`src/rtl/bcd_pkg.sv`:
```
// Shared definitions for the BCD <-> binary converter.
package bcd_pkg;

    typedef enum logic [1:0] {
        ST_IDLE = 2'd0,
        ST_CONV = 2'd1,
        ST_DONE = 2'd2
    } state_t;

    localparam int DIGIT_MAX = 9;

    // 10^n as a 64-bit constant; used for the elaboration-time range check.
    function automatic logic [63:0] pow10(input int n);
        logic [63:0] v;
        v = 64'd1;
        for (int i = 0; i < n; i++) begin
            v = v * 64'd10;
        end
        return v;
    endfunction

endpackage

```
`src/rtl/bcd_digit_adj.sv`:
```
// Double-dabble per-digit correction: add 3 when the digit is 5 or more,
// so the following left shift carries correctly into the next digit.
module bcd_digit_adj
    import bcd_pkg::*;
(
    input  logic [3:0] i_digit,
    output logic [3:0] o_digit
);

    localparam logic [3:0] ADJ_THRESH = 4'((DIGIT_MAX + 1) / 2);

    // Pure combinational correction
    always_comb begin
        o_digit = i_digit;
        if (i_digit >= ADJ_THRESH) begin
            o_digit = i_digit + 4'd3;
        end
    end

endmodule

```
`src/rtl/bcd_bin_converter.sv`:
```
// Iterative BCD <-> binary converter.
// Mode 0 folds one BCD digit per cycle (acc*10 + digit), mode 1 runs
// double-dabble one input bit per cycle. Results are held until out_ready.
//
//   state | meaning
//   IDLE  | waiting for a request, in_ready=1
//   CONV  | one digit (mode 0) or one bit (mode 1) per cycle
//   DONE  | result held on out_*, waiting for out_ready
module bcd_bin_converter
    import bcd_pkg::*;
#(
    parameter int DIGITS = 8,
    parameter int BIN_W  = 32
) (
    input  logic                  clk,
    input  logic                  reset,
    input  logic                  mode,
    input  logic                  in_valid,
    output logic                  in_ready,
    input  logic [4*DIGITS-1:0]   in_bcd,
    input  logic [BIN_W-1:0]      in_bin,
    output logic                  out_valid,
    input  logic                  out_ready,
    output logic [BIN_W-1:0]      out_bin,
    output logic [4*DIGITS-1:0]   out_bcd,
    output logic                  out_err,
    output logic                  out_mode
);

    localparam int BCD_W    = 4 * DIGITS;
    localparam int STEP_MAX = (DIGITS > BIN_W) ? DIGITS : BIN_W;
    localparam int STEP_W   = $clog2(STEP_MAX + 1);

    localparam logic [STEP_W-1:0] LAST_DEC = STEP_W'(DIGITS - 1);
    localparam logic [STEP_W-1:0] LAST_BIN = STEP_W'(BIN_W - 1);

    // The binary side must be able to hold every DIGITS-digit decimal value.
    if (BIN_W < 64) begin : g_range_chk
        if ((64'd1 << BIN_W) < pow10(DIGITS)) begin : g_range_err
            $error("bcd_bin_converter: BIN_W too narrow for DIGITS");
        end
    end

    state_t               r_state;
    logic                 r_mode;
    logic [BCD_W-1:0]     r_src_bcd;
    logic [BIN_W-1:0]     r_src_bin;
    logic [BIN_W-1:0]     r_acc_bin;
    logic [BCD_W-1:0]     r_acc_bcd;
    logic                 r_err;
    logic [STEP_W-1:0]    r_step;

    logic                 r_out_valid;
    logic [BIN_W-1:0]     r_out_bin;
    logic [BCD_W-1:0]     r_out_bcd;
    logic                 r_out_err;
    logic                 r_out_mode;

    logic [3:0]           w_digit;
    logic [BIN_W-1:0]     w_acc_bin_next;
    logic [BCD_W-1:0]     w_adj_bcd;
    logic [BCD_W-1:0]     w_acc_bcd_next;
    logic                 w_err_now;
    logic                 w_last;

    // Digit-wise add-3 correction on the BCD accumulator
    for (genvar g = 0; g < DIGITS; g++) begin : g_adj
        bcd_digit_adj u_adj (
            .i_digit (r_acc_bcd[4*g +: 4]),
            .o_digit (w_adj_bcd[4*g +: 4])
        );
    end

    // Next-step datapath for both modes; the operand registers shift so the
    // digit/bit being consumed is always at the top.
    always_comb begin
        w_digit        = r_src_bcd[BCD_W-1 -: 4];
        w_acc_bin_next = (r_acc_bin << 3) + (r_acc_bin << 1)
                       + {{(BIN_W-4){1'b0}}, w_digit};
        w_acc_bcd_next = {w_adj_bcd[BCD_W-2:0], r_src_bin[BIN_W-1]};
        w_err_now      = r_mode ? w_adj_bcd[BCD_W-1]
                                : (w_digit > 4'(DIGIT_MAX));
        w_last         = (r_step == (r_mode ? LAST_BIN : LAST_DEC));
    end

    // Control FSM with registered result outputs
    always_ff @(posedge clk) begin
        if (reset) begin
            r_state     <= ST_IDLE;
            r_mode      <= 1'b0;
            r_src_bcd   <= '0;
            r_src_bin   <= '0;
            r_acc_bin   <= '0;
            r_acc_bcd   <= '0;
            r_err       <= 1'b0;
            r_step      <= '0;
            r_out_valid <= 1'b0;
            r_out_bin   <= '0;
            r_out_bcd   <= '0;
            r_out_err   <= 1'b0;
            r_out_mode  <= 1'b0;
        end else begin
            case (r_state)
                ST_IDLE: begin
                    if (in_valid) begin
                        r_mode    <= mode;
                        r_src_bcd <= in_bcd;
                        r_src_bin <= in_bin;
                        r_acc_bin <= '0;
                        r_acc_bcd <= '0;
                        r_err     <= 1'b0;
                        r_step    <= '0;
                        r_state   <= ST_CONV;
                    end
                end
                ST_CONV: begin
                    if (r_mode) begin
                        r_acc_bcd <= w_acc_bcd_next;
                        r_src_bin <= r_src_bin << 1;
                    end else begin
                        r_acc_bin <= w_acc_bin_next;
                        r_src_bcd <= r_src_bcd << 4;
                    end
                    if (w_err_now) begin
                        r_err <= 1'b1;
                    end
                    r_step <= r_step + STEP_W'(1);
                    if (w_last) begin
                        r_state     <= ST_DONE;
                        r_out_valid <= 1'b1;
                        r_out_mode  <= r_mode;
                        r_out_err   <= r_err | w_err_now;
                        r_out_bin   <= r_mode ? '0 : w_acc_bin_next;
                        r_out_bcd   <= r_mode ? w_acc_bcd_next : '0;
                    end
                end
                ST_DONE: begin
                    if (out_ready) begin
                        r_state     <= ST_IDLE;
                        r_out_valid <= 1'b0;
                        r_out_bin   <= '0;
                        r_out_bcd   <= '0;
                        r_out_err   <= 1'b0;
                        r_out_mode  <= 1'b0;
                    end
                end
                default: begin
                    r_state <= ST_IDLE;
                end
            endcase
        end
    end

    assign in_ready  = (r_state == ST_IDLE);
    assign out_valid = r_out_valid;
    assign out_bin   = r_out_bin;
    assign out_bcd   = r_out_bcd;
    assign out_err   = r_out_err;
    assign out_mode  = r_out_mode;

endmodule

```
`config.mk`:
```
export PLATFORM = asap7
export DESIGN_NAME = bcd_bin_converter
export DESIGN_NICKNAME = d
export VERILOG_FILES = /design/src/rtl/bcd_pkg.sv /design/src/rtl/bcd_digit_adj.sv /design/src/rtl/bcd_bin_converter.sv
export SDC_FILE = /design/constraint.sdc
export NUM_CORES = 1
export LEC_CHECK = 0
export BUFFER_PORTS_ARGS = -buffer_cell BUFx2_ASAP7_75t_R
export CAP_MARGIN = 20
export CORE_MARGIN = 1.5
export CORE_UTILIZATION = 38
export CORNER = BC
export DETAILED_ROUTE_END_ITERATION = 7
export SETUP_SLACK_MARGIN = 15.0
export SLEW_MARGIN = 20
export SYNTH_ARGS = -nofsm -noshare
export SYNTH_HDL_FRONTEND = slang
export SYNTH_SLANG_ARGS = --single-unit
export TNS_END_PERCENT = 30
```
`constraint.sdc`:
```
# times in ps, capacitances in fF
create_clock -name clk -period 335 [get_ports clk]
set_input_delay 16.75 -clock clk [delete_from_list [all_inputs] [get_ports clk]]
set_output_delay 16.75 -clock clk [all_outputs]
set_load 5 [all_outputs]
```
## Word-level counts from Yosys, hierarchy flattened

Index checks and enable logic that the tools add are counted.

| word-level totals | value |
|---|---|
| input port bits | 69 |
| output and inout bits | 68 |
| bits in writable memories | 0 |
| memories kept | 0 |
| ROM bits | 0 |
| bits in registers | 204 |
| word-level logic and storage cells | 97 |
| latch bits | 0 |

| operators by class | value |
|---|---|
| bitwise logic cells | 1 |
| reduce and logical (&&, ||, !) cells | 10 |
| multiplexer cells | 44 |
| equal/unequal tests | 9 |
| magnitude comparators | 9 |
| $add $sub $neg | 11 |
| div/mod/pow operators | 0 |
| shifts and indexed selects | 0 |
| multipliers | 0 |

Operator list:

| cell | count |
|---|---|
| 32-bit 2-to-1 mux | 11 |
| 32-bit one-hot mux with 2 select lines | 5 |
| 31-bit one-hot mux with 2 select lines | 1 |
| 32-bit adder | 1 |
| 32-bit by 4-bit adder with 32-bit output | 1 |
| 4-bit by 2-bit adder with 4-bit output (second input constant) | 8 |
| 4-bit by 3-bit >= comparator with 1-bit output (second input constant) | 8 |
| 4-bit 2-to-1 mux | 8 |
| 31-bit 2-to-1 mux | 1 |
| 3-bit AND reduction | 5 |
| 2-bit inequality test (second input constant) | 6 |
| 6-bit one-hot mux with 2 select lines | 1 |
| 1-bit one-hot mux with 2 select lines | 4 |
| 1-bit 2-to-1 mux | 7 |
| 6-bit by 1-bit adder with 6-bit output (second input constant) | 1 |
| 6-bit by 5-bit equality test with 1-bit output | 1 |
| 2-bit 2-to-1 mux | 3 |
| 6-bit 2-to-1 mux | 1 |
| 2-bit one-hot mux with 3 select lines | 1 |
| 5-bit 2-to-1 mux | 1 |
| 4-bit > comparator (second input constant) | 1 |
| 2-bit AND reduction | 2 |
| 2-bit nonzero test | 2 |
| 2-bit by 1-bit equality test with 1-bit output (second input constant) | 1 |
| other kinds (3) | 3 |

## Longest topological paths before layout

Gate-level depths: netlist of run 1.

| depth | value |
|---|---|
| depth after elaboration | 6 |
| depth in mapped cells | 14 |
| mapped depth without buffers | 13 |

## Cells and area by module

A second synthesis of run 1 with hierarchy kept.

| second synthesis, totals | value |
|---|---|
| cells, all modules | 1613 |
| area, all modules | 197.559 um2 |

Modules (own cells, without submodules):

| module | area an instance (um2) | sequential area each (um2) | instances | cells an instance |
|---|---|---|---|---|
| bcd_bin_converter | 187.295 | 59.486 | 1 | 1509 |
| bcd_digit_adj | 1.283 | 0.000 | 8 | 13 |

## Worst setup path after synthesis of run 1

OpenSTA, ideal clock, no wires.

| timing | value |
|---|---|
| path kind | reg-to-reg |
| start point | register r_acc_bin[0] |
| end point | register r_out_bin[24], in the netlist out_bin[24] |
| required time | 319.7 ps |
| arrival | 357.2 ps |
| path slack | -37.5 ps |
| cell stages (with the launch flop) | 13 |
| buffers on the path | 0 |
| cell sequence | DFFHQNx1 FAx1 FAx1 INVx1 OA211x2 AOI221x1 AO221x1 AND3x2 OA21x2 OA31x2 OA31x2 XNOR2x1 AO32x2 |

| on the way | value |
|---|---|
| cells in the longest elaborated chain, start to end | 5 |

Ends and longest elaborated chain:

| what | line | text |
|---|---|---|
| start, declared | bcd_bin_converter.sv:48 | `logic [BIN_W-1:0] r_acc_bin;` |
| start signal, assigned | bcd_bin_converter.sv:121 | `r_acc_bin <= w_acc_bin_next;` |
| 32-bit adder | bcd_bin_converter.sv:78 | `w_acc_bin_next = (r_acc_bin << 3) + (r_acc_bin << 1)` |
| 32-bit by 4-bit adder with 32-bit output | bcd_bin_converter.sv:79 | `+ {{(BIN_W-4){1'b0}}, w_digit};` |
| 32-bit 2-to-1 mux | bcd_bin_converter.sv:133 | `r_out_bin <= r_mode ? '0 : w_acc_bin_next;` |
| 32-bit 2-to-1 mux | bcd_bin_converter.sv:128 | `if (w_last) begin` |
| 32-bit one-hot mux with 2 select lines | bcd_bin_converter.sv:103 | `case (r_state)` |
| end signal, assigned | bcd_bin_converter.sv:133 |  |
| end, declared | bcd_bin_converter.sv:54 | `logic [BIN_W-1:0] r_out_bin;` |

No other way between the ends. The select of a mux whose other input is x is not followed.
A chain may end at the register's enable or synchronous reset.

## Worst setup path after layout of run 1

| timing | value |
|---|---|
| start point | register r_src_bcd[31] |
| end point | register r_out_bin[24], in the netlist out_bin[24] |

| on the way | value |
|---|---|
| cells in the longest elaborated chain, start to end | 4 |

Ends and longest elaborated chain:

| what | line | text |
|---|---|---|
| start, declared | bcd_bin_converter.sv:46 | `logic [BCD_W-1:0] r_src_bcd;` |
| start signal, assigned | bcd_bin_converter.sv:107 | `r_src_bcd <= in_bcd;` |
| start signal, assigned | bcd_bin_converter.sv:122 | `r_src_bcd <= r_src_bcd << 4;` |
| 32-bit by 4-bit adder with 32-bit output | bcd_bin_converter.sv:79 |  |
| 32-bit 2-to-1 mux | bcd_bin_converter.sv:133 |  |
| 32-bit 2-to-1 mux | bcd_bin_converter.sv:128 |  |
| 32-bit one-hot mux with 2 select lines | bcd_bin_converter.sv:103 |  |

No other way between the ends. The select of a mux whose other input is x is not followed.

==> run_results.csv, run 1 <==
group,metric,value,unit
synth,synthCells,1510,
clocking,cts.sinks,204,
clocking,clock_tree.buffer_depth,3,
clocking,root_buffer,"BUFx8",
global_route,grtUsageTotal,0.0798,
pwr,power.density,9100,nW/µm²
synth,ys_async_sr_fraction,0,
clocking,cts_tree,"built",
finish,area_growth,13.5,%
hold_path,min-delay-path-class,"input port to flip-flop",
routing,drtAntennaViolNets,0,
run,drv_cap,0,
worst_setup_path,r2r_setup_slack,7,ps
finish,fin_util,0.439,
clocking,htreeDepth,1,
die,die_h,25.5,µm
synth,avgSynthCellArea,0.127,µm²
synth,ys_ff_latch,204,
clocking,numCtsBuffers,13,
die,rows,82,
routing,wl,4.37,mm
global_route,grt_overflow,0,
clocking,clk_latency,64,ps
routing,drc,0,
synth,synth_compound_area_frac,0.294,
synth,synth.area.top_cells,"DFFHQNx1 (31%), AND2x2 (6.0%), AOI211x1 (5.5%)",
worst_setup_path,startpoint,"r_src_bcd[31]$_SDFFE_PP0P_",
synth,netlist.area_leader.share,0.309,
global_route,grt_first_pass_wirelength,6.89,mm
status,status,"complete, no violations",
finish,layout_commonest_cell,"BUFx2",
timing,hold_viol,0,
hold_path,holdPathStages,4,
synth,yosysWarnings,1,
placement,io_buffers,136,
timing,worst_pin_slew,245,ps
routing,viasPerCell,7.58,
worst_setup_path,cp_max_fo,4,
worst_setup_path,cp.required,387,ps
routing,drt-initial-drc-count,311,
die,die_x,25.5,µm
timing,finalMaxSlewViolations,0,
worst_setup_path,cp-end-kind,"flip-flop",
finish,fin_nets,1804,
synth,syn_area,192,µm²
synth,ys_types,45,
clocking,clk_pin_slew,15,ps
worst_setup_path,criticalPathCategory,"flip-flop to flip-flop",
finish,antenna_cells,0,
die,die_area,650,µm²
global_route,grt_max_degree,65,
worst_setup_path,reg2reg_from,"r_src_bcd[31]$_SDFFE_PP0P_",
global_route,grt_pass1_vias,13459,
worst_setup_path,crit_path_end,"out_bin[24]$_SDFFE_PP0P_",
timing,fmax,3.05,GHz
worst_setup_path,reg2reg_to,"out_bin[24]$_SDFFE_PP0P_",
placement,dp_hpwl,3.04,mm
synth,synth_ff_type,"DFFHQNx1",
synth,synthXorXnorAreaFrac,0.0753,
synth,synth-simple-area-share,0.216,
timing,min_period,328,ps
synth,synth_fa_ha_area_frac,0.0164,
routing,firstDrtPassIters,4,
synth,synth_area_leader_cell,"DFFHQNx1",
die,pin_count,137,
finish,drive_gt1_frac,0.463,
pwr,peakVddDrop,4430,µV
pwr,p_total,1990,µW
synth,synth_comb_area_leader,"compound AO/OA/AOI/OAI gates",
timing,tns,0,ps
synth,syn_nets,1581,
timing,rsz0062_at_grt,"yes",
timing,slew_headroom,0.234,
routing,detail_route.wl_per_cell,2.30,µm
worst_setup_path,start_kind,"flip-flop",
worst_setup_path,arrival,380,ps
placement,placed_cells,1737,
routing,vias,14418,
die,core,497,µm²
timing,finalClockSkew,7.19,ps
timing,finalCritPeriodShare,0.979,
die,initial_core_util,0.387,
finish,final_cell_mix,"BUFx2 (276), DFFHQNx1 (202), INVx1 (157), AND2x2 (131), NAND2x1 (97)",
placement,gp_congestion,0.562,
pwr,cellLeakagePower,0.145,µW
worst_setup_path,reg2regPathDepth,13,
finish,final_cells,1902,
synth,ys_seq_area_frac,0.309,
timing,setup_viol,0,
final cells by class:
class                   instances  area, µm²
multi-input cells            1020        116
clock inverters                 4       1.09
clock buffers                  16       4.16
inverters                     158       6.93
flip-flops and latches        204       59.5
repair buffers                336       25.7
well taps                     164       4.78
fillers                      2436        279
worst min-delay path by stage:
stage,start,endpoint,slack [ps]
floorplan,mode,r_mode$_SDFFE_PP0P_,28
global placement,r_src_bcd[12]$_SDFFE_PP0P_,r_src_bcd[12]$_SDFFE_PP0P_,39
detailed placement,r_src_bin[28]$_SDFFE_PP0P_,r_src_bin[28]$_SDFFE_PP0P_,39
CTS,in_bin[6],r_src_bin[6]$_SDFFE_PP0P_,3
global route,in_bin[6],r_src_bin[6]$_SDFFE_PP0P_,3
finish,in_bin[6],r_src_bin[6]$_SDFFE_PP0P_,4
report_power, final:
group	switching (µW)	internal, µW
combinational	158	135
sequential	24.8	963
clock	350	356
cells in the mapped netlist, types with 50 or more instances:
cell type and instances:
NOR2x1 76, OA21x2 50, OA211x2 83, AND3x1 50, INVx1 158, AND2x2 131, DFFHQNx1 204, NAND2x1 99
XNOR2x2 53, AOI211x1 60, BUFx2 106, OAI22x1 53, AO21x1 66
kinds of logic after synthesis:
logic type | after synthesis
and+or+nand+nor | 461
DFF | 204
AOI/OAI and AO/OA | 446
xor gates and xnor gates | 90
buffers and inverters | 286
adders and majority gates | 23
through the flow:
stage	cell area (µm²)	worst slack, ps	hold slack [ps]
after floorplan	192	-26.0	27.8
after global placement	202	-40.3	39.3
after detailed placement	202	-45.9	39.2
after CTS	218	5.44	3.06
after global routing	218	-5.02	2.63
final	218	7.06	4.33
state kept, by name (all words and copies together) (netlist names):
signal,cells
out_mode,1
out_bin,32
r_src_bcd,32
out_valid,1
r_src_bin,32
r_acc_bin,31
r_acc_bcd,32
r_state,2
r_step,6
out_bcd,32
out_err,1
r_err,1
r_mode,1
per-layer routing:
layer,wire (µm),track usage,up-vias
M3,2180,0.168,620
M1,-,-,5694
M7,0,0,-
M4,293,0.0134,114
M2,1760,0.188,7990
M5,134,0.0157,0
M6,0,0,0
worst max-delay path, cell delays in order, from the launching register on:
cell and delay (ps):
DFFHQNx1 46, FAx1 33, BUFx3 18, FAx1 20, INVx1 16, OA211x2 25
AOI221x1 13, AO221x1 20, AND3x4 22, OA21x2 20, OA31x2 23, OA31x2 24
XNOR2x1 16, AO32x2 21
timing repair:
| action | 4_1_cts | 5_1_grt |
|---|---|---|
| pin swaps | 16 | 16 |
| setup endpoints to repair | 33 | 17 |
| endpoints found under the hold margin | 87 | 0 |
| hold buffers | 140 | 0 |
| gates resized for setup | 1 | 0 |
| setup buffers | 4 | 1 |
No activity file was read; power rests on OpenSTA's default activity.
==> inputs of run 2 (changes only) <==
CORE_ASPECT_RATIO = 1.2   (was not set)
CORE_UTILIZATION = 55   (was 38)
PLACE_DENSITY = 0.79   (was not set)
==> run 2 against run 1 <==
  * Non-clock buffer count rose by 69
  * Critical path depth unchanged
  * Register-to-register slack got worse by 11 ps
  * Count of clock-buffer cells in the layout rose by 24
  * Die area fell by 27%
  * Total power rose by 6.4%
  * Via count rose by 5.4%
  * The flow now finishes with violations (negative setup slack)
  * Sequential share of layout area fell by 0.72 points
  * Sequential power about the same
  * Clock power grew 14%
  * Maximum frequency down 3.3%
==> run_results.csv, run 2 (synthesis gave the netlist of run 1 again) <==
group,metric,value,unit
timing,rsz0062_at_grt,"yes",
clocking,clk_pin_slew,12,ps
global_route,grt_overflow,0,
clocking,clk_latency,74,ps
finish,layout_commonest_cell,"BUFx2",
placement,gp_congestion,0.567,
finish,fin_util,0.651,
run,drv_cap,0,
pwr,p_total,2110,µW
die,die_area,471,µm²
global_route,grt_first_pass_wirelength,7.06,mm
finish,area_growth,16.5,%
routing,m3_length,2.31,mm
routing,detail_route.wl_per_cell,2.23,µm
finish,drive_gt1_frac,0.490,
timing,finalMaxSlewViolations,0,
worst_setup_path,start_kind,"flip-flop",
pwr,power.density,9430,nW/µm²
finish,final_cell_mix,"BUFx2 (346), DFFHQNx1 (202), INVx1 (157), AND2x2 (131), NAND2x1 (97)",
hold_path,min-delay-path-class,"input port to flip-flop",
hold_path,holdPathEnd,"r_mode$_SDFFE_PP0P_",
worst_setup_path,cp.required,399,ps
finish,antenna_cells,0,
timing,setup_viol,5,
global_route,grt_max_degree,64,
timing,hold_ws,4.42,ps
routing,viasPerCell,7.68,
die,initial_core_util,0.558,
die,die_x,20.1,µm
routing,wl_m4,447,µm
routing,drc,0,
timing,finalClockSkew,5.93,ps
routing,vias,15201,
die,die_h,23.5,µm
routing,drt-initial-drc-count,427,
worst_setup_path,arrival,403,ps
worst_setup_path,reg2reg_to,"out_bin[24]$_SDFFE_PP0P_",
placement,dp_hpwl,2.83,mm
worst_setup_path,r2r_setup_slack,-4,ps
finish,fin_nets,1885,
routing,wl,4.42,mm
worst_setup_path,cp-end-kind,"flip-flop",
clocking,cts_tree,"built",
clocking,clock_tree.buffer_depth,3,
worst_setup_path,reg2regPathDepth,13,
placement,io_buffers,136,
global_route,grtUsageTotal,0.110,
worst_setup_path,reg2reg_from,"r_acc_bin[0]$_SDFFE_PP0P_",
clocking,htreeDepth,1,
clocking,root_buffer,"BUFx4",
timing,slew_headroom,0.442,
global_route,grt_pass1_vias,14455,
routing,wl_m2,1.49,mm
pwr,peakVddDrop,3630,µV
timing,worst_pin_slew,179,ps
worst_setup_path,cp_max_fo,4,
status,violations,"negative setup slack",
timing,setup_slack,-4.05,ps
status,status,"finished, violations left",
hold_path,holdPathStages,5,
clocking,numCtsBuffers,25,
die,rows,75,
timing,finalCritPeriodShare,1.01,
routing,firstDrtPassIters,4,
pwr,cellLeakagePower,0.150,µW
timing,min_period,339,ps
routing,drtAntennaViolNets,0,
timing,hold_viol,0,
worst_setup_path,criticalPathCategory,"flip-flop to flip-flop",
clocking,cts.sinks,204,
timing,fmax,2.95,GHz
die,core,344,µm²
die,pin_count,137,
hold_path,hp-start,"mode",
-- run 2: cell count changes in the layout (fill, tap and decap cells not counted), sizes merged --
cell | previous run | this run
CKINVDC | 3 | 1
BUF | 352 | 445
-- run 2: per-stage QoR --
| stage | cell area, µm² | std cells | TNS (ps) | setup WS (ps) |
|---|---|---|---|---|
| after floorplan | 192 | 1510 | -222 | -26.0 |
| after global placement | 202 | 1724 | -395 | -33.0 |
| after detailed placement | 202 | 1724 | -515 | -39.1 |
| after CTS | 224 | 1979 | -6.74 | -2.43 |
| after global routing | 224 | 1979 | -110 | -14.3 |
| final | 224 | 1979 | -10.3 | -4.05 |
-- run 2: layout make-up --
| cell class | count | area, µm² |
|---|---|---|
| tap | 150 | 4.37 |
| sequential | 204 | 59.5 |
| inverter | 158 | 6.93 |
| clock buffer | 40 | 6.08 |
| clock inverter | 2 | 0.423 |
| fill | 1579 | 120 |
| timing repair buffer | 405 | 30.8 |
| multi-input combinational | 1020 | 116 |
-- run 2: repair_timing --
item                                    4_1_cts  5_1_grt
gates resized for setup                       1        0
setup buffers                                 6        0
hold buffers                                207        0
endpoints found under the setup margin       29       21
endpoints found under the hold margin        91        0
pin swaps                                    17        2
gates cloned                                  0        0
-- run 2: worst max path at each step --
stage | to | depth (start not counted) | slack, ps | from
final | out_bin[24]$_SDFFE_PP0P_ | 13 | -4 | r_acc_bin[0]$_SDFFE_PP0P_
after floorplan | out_bin[24]$_SDFFE_PP0P_ | 12 | -26 | r_acc_bin[0]$_SDFFE_PP0P_
after global routing | out_bin[28]$_SDFFE_PP0P_ | 14 | -14 | r_acc_bin[0]$_SDFFE_PP0P_
after CTS | out_bin[24]$_SDFFE_PP0P_ | 13 | -2 | r_acc_bin[0]$_SDFFE_PP0P_
after global placement | out_bin[24]$_SDFFE_PP0P_ | 13 | -33 | r_src_bcd[31]$_SDFFE_PP0P_
after detailed placement | out_bin[24]$_SDFFE_PP0P_ | 13 | -39 | r_src_bcd[31]$_SDFFE_PP0P_
-- run 2: routing by layer --
| layer | GRT usage | up-vias | share of wire |
|---|---|---|---|
| M1 | - | 5866 | - |
| M2 | 0.239 | 8131 | 0.34 |
| M3 | 0.240 | 1035 | 0.52 |
| M4 | 0.0213 | 165 | 0.10 |
| M5 | 0.0288 | 2 | 0.038 |
| M6 | 0 | 2 | 0 |
| M7 | 0 | - | 0.00023 |
-- run 2: critical path, stage by stage, from the launching register on --
cell and delay (ps):
DFFHQNx2 46, FAx1 36, BUFx3 19, FAx1 20, INVx1 16, OA211x2 26
AOI221x1 14, AO221x1 20, AND3x4 22, OA21x2 22, OA31x2 23, OA31x2 25
XNOR2x1 16, AO32x2 22
-- run 2: power breakdown --
group	switching, µW	internal, µW
registers	25.8	965
logic	169	151
clock network	348	455
total	543	1570
==> inputs of run 3 (changes only) <==
CORE_UTILIZATION = 61   (was 55)
CTS_CLUSTER_DIAMETER = 25   (was not set)
PLACE_DENSITY = 0.83   (was 0.79)
clock period = 334 ps   (was 335 ps; I/O delays follow)
==> run 3 against run 2 <==
  * Clock skew shrank 1.1 ps
  * Critical path type unchanged
  * Count of clock-buffer cells in the layout down 2
  * Largest cell class unchanged
  * Clock power decreased by 7.3%
  * The run still ends with negative setup slack unresolved
  * Largest power group unchanged
  * Register-to-register slack worse by 7 ps
==> run_results.csv, run 3 (synthesis gave the netlist of run 1 again) <==
group,metric,value,unit
hold_path,holdPathStages,6,
die,rows,71,
status,violations,"negative setup slack",
pwr,cellLeakagePower,0.150,µW
finish,final_cells,1970,
placement,dp_hpwl,2.80,mm
routing,viasPerCell,7.75,
pwr,power.density,9240,nW/µm²
worst_setup_path,criticalPathCategory,"flip-flop to flip-flop",
timing,slew_headroom,0.567,
finish,multi_input_area,116,µm²
die,die_area,431,µm²
clocking,clock_tree.buffer_depth,3,
worst_setup_path,reg2regPathDepth,13,
finish,area_growth,16.2,%
global_route,grt_overflow,0,
die,die_h,22.5,µm
finish,layout_commonest_cell,"BUFx2",
global_route,grtUsageTotal,0.121,
run,drv_cap,0,
routing,detail_route.wl_per_cell,2.27,µm
die,pin_count,137,
clocking,htreeDepth,1,
finish,fillCellCount,1474,
finish,drive_gt1_frac,0.490,
placement,placed_cells,1724,
timing,rsz0062_at_grt,"yes",
timing,hold_viol,0,
timing,worst_pin_slew,139,ps
worst_setup_path,cp-end-kind,"flip-flop",
finish,fin_nets,1885,
die,die_x,19.2,µm
die,core,310,µm²
die,initial_core_util,0.622,
routing,drc,0,
routing,wl,4.48,mm
worst_setup_path,start_kind,"flip-flop",
timing,fmax,2.90,GHz
hold_path,min-delay-path-class,"input port to flip-flop",
global_route,grt_pass1_vias,14260,
worst_setup_path,arrival,407,ps
clocking,clk_latency,71,ps
clocking,root_buffer,"BUFx4",
timing,finalCritPeriodShare,1.03,
status,status,"finished, violations left",
routing,drtAntennaViolNets,0,
global_route,grt_max_degree,104,
routing,vias,15273,
finish,seq_area,59.5,µm²
worst_setup_path,cp_max_fo,4,
clocking,clk_pin_slew,12,ps
timing,setup_slack,-11.2,ps
routing,drt-initial-drc-count,423,
placement,io_buffers,136,
timing,hold_ws,3.54,ps
global_route,grt_first_pass_wirelength,7.05,mm
timing,setup_viol,13,
worst_setup_path,cp.required,396,ps
timing,finalMaxSlewViolations,0,
clocking,cts_tree,"built",
finish,final_cell_mix,"BUFx2 (341), DFFHQNx1 (202), INVx1 (157), AND2x2 (131), NAND2x1 (97)",
pwr,peakVddDrop,6570,µV
placement,gp_congestion,0.559,
timing,min_period,345,ps
clocking,numCtsBuffers,24,
timing,finalClockSkew,4.79,ps
clocking,cts.sinks,204,
routing,firstDrtPassIters,4,
finish,antenna_cells,0,
==> run 3: worst paths after layout <==
kind,startpoint,to,slack (ps)
worst max-delay path,r_acc_bin[0]$_SDFFE_PP0P_,out_bin[24]$_SDFFE_PP0P_,-11
worst max register to register,r_acc_bin[0]$_SDFFE_PP0P_,out_bin[24]$_SDFFE_PP0P_,-11
worst min-delay path,out_ready,r_state[1]$_SDFFE_PP0P_,4
worst min register to register,r_src_bin[12]$_SDFFE_PP0P_,r_src_bin[12]$_SDFFE_PP0P_,40
==> run 3: worst max-delay path, stage by stage (launching register included) <==
cell and delay [ps]:
DFFHQNx2 47, FAx1 34, BUFx3 19, FAx1 19, INVx1 17, OA211x2 25, AOI221x1 18, AO221x1 20
AND3x2 25, OA21x2 23, OA31x2 24, OA31x2 25, XNOR2x1 16, AO32x2 21
==> run 3: cell type report <==
| cell class | count | share of cell area |
|---|---|---|
| Multi-Input combinational cell | 1020 | 0.519 |
| Timing Repair Buffer | 406 | 0.140 |
| Tap cell | 142 | 0.0185 |
| Sequential cell | 204 | 0.266 |
| Inverter | 158 | 0.0310 |
| Clock inverter | 2 | 0.000652 |
| Clock buffer | 38 | 0.0245 |
==> run 3: where the power goes <==
part           switching, µW  internal [µW]  total, µW
sequential              25.8            968        994
combinational            172            155        327
clock                    340            404        744
total                    538           1530       2070
==> run 3: layer usage <==
metal	share of wire	wire, µm	GRT usage
M2	0.33	1470	0.258
M4	0.095	425	0.0177
M6	0	0	0
M7	0	0	0
M5	0.040	178	0.0314
M3	0.54	2400	0.273
==> run 3: metrics by stage <==
stage                util  power [µW]  area [µm²]  setup WS, ps  TNS [ps]
floorplan               -        1230         192         -27.0      -237
global placement    0.654        1270         203         -45.7      -673
detailed placement  0.654        1280         203         -50.1      -794
CTS                 0.721        2050         223         -6.18     -12.1
global route        0.722        2110         224         -21.6      -246
finish              0.722        2070         224         -11.2     -59.8
==> run 3: repair_timing <==
item	in CTS	in global routing
hold endpoints to repair	79	0
hold buffers	199	0
endpoints found under the setup margin	36	24
pin swaps	6	7
setup buffers	5	1
resized for setup	1	0
